===== src/rtl/step_pkg.sv =====
// Shared definitions for the step-counter path: FSM encoding and default
// thresholds used by the window sequencer, the display and other step-path blocks.
package step_pkg;

    typedef enum logic [1:0] {
        ST_IDLE = 2'd0,
        ST_RUN  = 2'd1,
        ST_DONE = 2'd2
    } state_e;

    localparam int STEP_THRESH_DEF = 32;
    localparam int WINDOW_SECS_DEF = 10;
    localparam int CNT_W           = 6;
    localparam int WIN_W           = 4;

endpackage


===== src/rtl/pulse_sync_edge.sv =====
// Brings an asynchronous pulse into the clk domain through two flops and
// emits a one-clk strobe on each rising edge of the synchronised level.
module pulse_sync_edge (
    input  logic i_clk,
    input  logic i_rst_n,
    input  logic i_pulse,
    output logic o_edge
);

    logic r_meta;
    logic r_sync;
    logic r_prev;

    // NOTE: non-blocking assignments make the three flops shift in lockstep;
    // blocking ones would collapse the chain into a single stage.
    always_ff @(posedge i_clk or negedge i_rst_n) begin
        if (!i_rst_n) begin
            r_meta <= 1'b0;
            r_sync <= 1'b0;
            r_prev <= 1'b0;
        end else begin
            r_meta <= i_pulse;
            r_sync <= r_meta;
            r_prev <= r_sync;
        end
    end

    assign o_edge = r_sync & ~r_prev;

endmodule


===== src/rtl/step_window_sequencer.sv =====
// Runs one observation window: 1 s tick generation, per-second step counting
// and tallying of seconds that reach the step threshold.
module step_window_sequencer
    import step_pkg::*;
#(
    parameter int CLK_HZ      = 100_000_000,
    parameter int STEP_THRESH = STEP_THRESH_DEF,
    parameter int WINDOW_SECS = WINDOW_SECS_DEF
) (
    input  logic             clk,
    input  logic             reset,
    input  logic             start,
    input  logic             stop,
    input  logic             pulse,
    output logic             sec_tick,
    output logic [CNT_W-1:0] pulses_this_sec,
    output logic [WIN_W-1:0] over_count,
    output logic [WIN_W-1:0] window_sec,
    output logic             busy,
    output logic             done
);

    localparam int               PRESC_W    = (CLK_HZ > 1) ? $clog2(CLK_HZ) : 1;
    localparam logic [PRESC_W-1:0] PRESC_LAST = PRESC_W'(CLK_HZ - 1);
    localparam logic [CNT_W-1:0] THRESH     = CNT_W'(STEP_THRESH);
    localparam logic [CNT_W-1:0] CNT_SAT    = CNT_W'(STEP_THRESH + 1);
    localparam logic [WIN_W-1:0] WIN_MAX    = WIN_W'(WINDOW_SECS);
    localparam logic [WIN_W-1:0] WIN_PRE    = WIN_W'(WINDOW_SECS - 1);

    state_e             r_state;
    logic [PRESC_W-1:0] r_presc;
    logic [CNT_W-1:0]   r_pulses;
    logic [WIN_W-1:0]   r_over;
    logic [WIN_W-1:0]   r_win;
    logic               r_busy;
    logic               r_done;
    logic               w_edge;
    logic               w_tick;

    pulse_sync_edge u_pulse_sync_edge (
        .i_clk   (clk),
        .i_rst_n (reset),
        .i_pulse (pulse),
        .o_edge  (w_edge)
    );

    assign w_tick = (r_state == ST_RUN) && (r_presc == PRESC_LAST);

    always_ff @(posedge clk or negedge reset) begin
        if (!reset) begin
            r_state  <= ST_IDLE;
            r_presc  <= '0;
            r_pulses <= '0;
            r_over   <= '0;
            r_win    <= '0;
            r_busy   <= 1'b0;
            r_done   <= 1'b0;
        end else if (stop) begin
            r_state  <= ST_IDLE;
            r_pulses <= '0;
            r_over   <= '0;
            r_win    <= '0;
            r_busy   <= 1'b0;
            r_done   <= 1'b0;
        end else if (start && (r_state != ST_RUN)) begin
            r_state  <= ST_RUN;
            r_presc  <= '0;
            r_pulses <= '0;
            r_over   <= '0;
            r_win    <= '0;
            r_busy   <= 1'b1;
            r_done   <= 1'b0;
        end else if (r_state == ST_RUN) begin
            if (w_tick) begin
                r_presc <= '0;
                r_win   <= r_win + 1'b1;
                if ((r_pulses >= THRESH) && (r_over != WIN_MAX)) begin
                    r_over <= r_over + 1'b1;
                end
                // The final second's count stays visible once the window is done.
                if (r_win == WIN_PRE) begin
                    r_state <= ST_DONE;
                    r_busy  <= 1'b0;
                    r_done  <= 1'b1;
                end else begin
                    r_pulses <= w_edge ? CNT_W'(1) : '0;
                end
            end else begin
                r_presc <= r_presc + 1'b1;
                if (w_edge && (r_pulses != CNT_SAT)) begin
                    r_pulses <= r_pulses + 1'b1;
                end
            end
        end
    end

    assign sec_tick        = w_tick;
    assign pulses_this_sec = r_pulses;
    assign over_count      = r_over;
    assign window_sec      = r_win;
    assign busy            = r_busy;
    assign done            = r_done;

endmodule


===== config.mk =====
export PLATFORM = asap7
export DESIGN_NAME = step_window_sequencer
export DESIGN_NICKNAME = d
export VERILOG_FILES = /design/src/rtl/step_pkg.sv /design/src/rtl/pulse_sync_edge.sv /design/src/rtl/step_window_sequencer.sv
export SDC_FILE = /design/constraint.sdc
export NUM_CORES = 1
export LEC_CHECK = 0
export BUFFER_PORTS_ARGS = -buffer_cell BUFx2_ASAP7_75t_R
export CAP_MARGIN = 15
export CORE_MARGIN = 1.2
export CORE_UTILIZATION = 30
export CORNER = TC
export DETAILED_ROUTE_END_ITERATION = 12
export SYNTH_ARGS = -nofsm -noshare
export SYNTH_HDL_FRONTEND = slang
export SYNTH_SLANG_ARGS = --single-unit

===== constraint.sdc =====
# times in ps, capacitances in fF
create_clock -name clk -period 824 [get_ports clk]
set_clock_uncertainty 10 [all_clocks]
set_input_delay 82.4 -clock clk [delete_from_list [all_inputs] [get_ports clk]]
set_output_delay 82.4 -clock clk [all_outputs]
set_load 2 [all_outputs]

==> metrics.txt <==
starting density of the core 30.9%; 1st-pass router iterations 4; Yosys reg bits between 40 and 50; largest net degree at the start of global routing 47; WL/cell 1.74 µm; layout cell share with drive strength beyond 1 approximately 24%; pre-CTS setup slack 433 ps; gpl congestion 0.557; post-layout min period 402 ps; post-cts sizing count 0; final setup vio count 0; RSZ-0062 raised after global routing no; Critical Path Sink Type output pin; Core ar. 124 µm²; max_cap viols 0; Post-CTS Hold Buffers 0; fin. max-slew vios 0; Tot GR Track Use 4.67%; most frequent cells in the layout DFFASRHQNx1 (46), TIEHIx1 (46), INVx1 (25); Via Count 2709; CTS H-tree depth 2; vias in the first global route 2471; Clock Latency Late Sink 57 ps; Final Hold Fails 0; first-pass GRT wire length 1200 µm; DR vias/cell approximately 6.5; # nets final 336; Post-CTS Setup Bufs 0; Critical Path, Cell by Cell OR4x1, NOR2x1, AND3x1, AND3x1, BUFx2; M3 Wirelength 351 µm; Total Power ~0.12 mW; P per Cell Area about 2600 mW/mm²; I/O Buffers 21; chip height roughly 14 µm; Critical Path RT 732 ps; clock tree buffer depth 2; Clk pin slew, worst setup/hold paths 25 ps; Worst Max-Slew Pin Slew 210 ps; mapped cell area ~38 µm²; die area between 150 and 200 µm²; Fmax around 2.5 GHz; most frequent CP cell AND3x1; CP Class reg -> out; final worst slack 422 ps; Final HPWL DP 517 µm; total CTS buffers 5; num rows 41; CP max FO 5; register area share after synthesis 45.3%; maximum vdd drop 1280 µV; Syn Inst Count roughly 270; Synth cell types 31; setup TNS 0 ps; Avg Cell Area, Syn around 0.14 µm²; Residual DRC 0; gr ovfl total 0; CTS tree done; Routed WL 720 µm; CP Launch Type register; ranking of synthesized cells by area DFFASRHQNx1 (45%), OR3x1 (5.0%), OAI21x1 (4.2%); crit share post-route approximately 49%; IO Pins 22; Ant. Diodes 0; initial DRC count 73; routed length on M2 ~300 µm; WHS roughly 13 ps; fin util 35.9%; Sink Count 46; max incr delay on CP 78 ps; Hold WC Path Type in -> reg; top-area cell type share of the netlist area 45.3%; Final ANT Viol Nets 0; die width 13.7 µm; Slew headroom 34.4%; slowest stage cell, crit path DFFASRHQNx1; Area Overhead vs Synth 16.1%; Synth area leader DFFASRHQNx1; status complete, no violations; CP arrival approximately 310 ps; synth warn 1; M4 wire length roughly 52 µm; leakage 30.2 nW; Clk Tree Root Cell BUFx4
-- critical path: cells and delay by family, from the launching register on --
family | cells | cell delay [ps]
AND/OR/NAND/NOR | 4 | 146
buffers and inverters | 1 | 29
flip-flops | 1 | 78
-- worst paths after layout --
path | start | end | slack, ps | cells past startpoint
max | r_presc[22] | sec_tick | 422 | 5
min | pulse | u_pulse_sync_edge.r_meta | 13 | 1
max reg2reg | r_presc[8] | r_presc[24] | 429 | 7
min reg2reg | u_pulse_sync_edge.r_meta | u_pulse_sync_edge.r_sync | 36 | 1
max in group asynchronous | reset | r_presc[15] | 710 | 1
min in group asynchronous | reset | over_count[2] | 52 | 1
-- registers in the layout (all words and copies together), names as in the netlist --
register                  flops
r_state                       2
window_sec                    4
r_presc                      27
u_pulse_sync_edge.r_meta      1
over_count                    4
u_pulse_sync_edge.r_sync      1
u_pulse_sync_edge.r_prev      1
pulses_this_sec               6
-- synthesized netlist by cell type --
master,instances
OA211x2,1
AOI221x1,1
AOI22x1,2
NAND2x1,14
NOR2x1,7
DFFASRHQNx1,46
AND5x1,5
XOR2x2,5
OAI21x1,14
AND2x4,1
NAND3x1,1
NOR3x1,1
AND2x2,15
OR5x1,5
OR3x1,22
OA21x2,13
NOR2x2,1
OR2x2,10
TIEHIx1,1
BUFx2,7
INVx1,25
AOI21x1,8
OR4x2,1
AND3x1,15
AO221x1,1
OR4x1,10
AO21x1,15
OAI22x1,4
BUFx6f,1
AND4x1,9
XNOR2x2,5
-- cells by family after synthesis --
family,Yosys count,synth area share [%]
simple gates,117,28.8
compound gates,59,17.0
buf+inv,33,4.55
flops,46,45.3
other cells,1,0.114
xor+xnor,10,4.17
-- per-layer routing --
layer  track usage [%]  part of all wire (%)
M7                   0                     0
M6                   0                     0
M3                9.03                    49
M2                11.8                    43
M4                1.26                   7.2
M5               0.641                  0.83
-- through the flow --
stage	cells	instance area (µm²)
after floorplan	311	40.4
final	414	44.7
after CTS	414	44.7
after global routing	414	44.7
after global placement	406	43.7
after detailed placement	406	43.7
-- layout make-up --
class | instances | area, µm²
Clock buffer | 8 | 0.962
Fill cell | 605 | 79.7
Inverter | 25 | 1.09
Multi-Input combinational cell | 186 | 19.2
Sequential cell | 46 | 17.4
Tap cell | 82 | 2.39
Tie cell | 46 | 2.01
Timing Repair Buffer | 21 | 1.53
-- power by group --
part	leakage [nW]	switching (mW)	internal (mW)
combinational	22.3	0.0131	0.00962
clock	1.21	0.0209	0.0213
sequential	6.73	0.00507	0.0451
total	30.2	0.0390	0.0761
(Power assumes the default switching activity.)
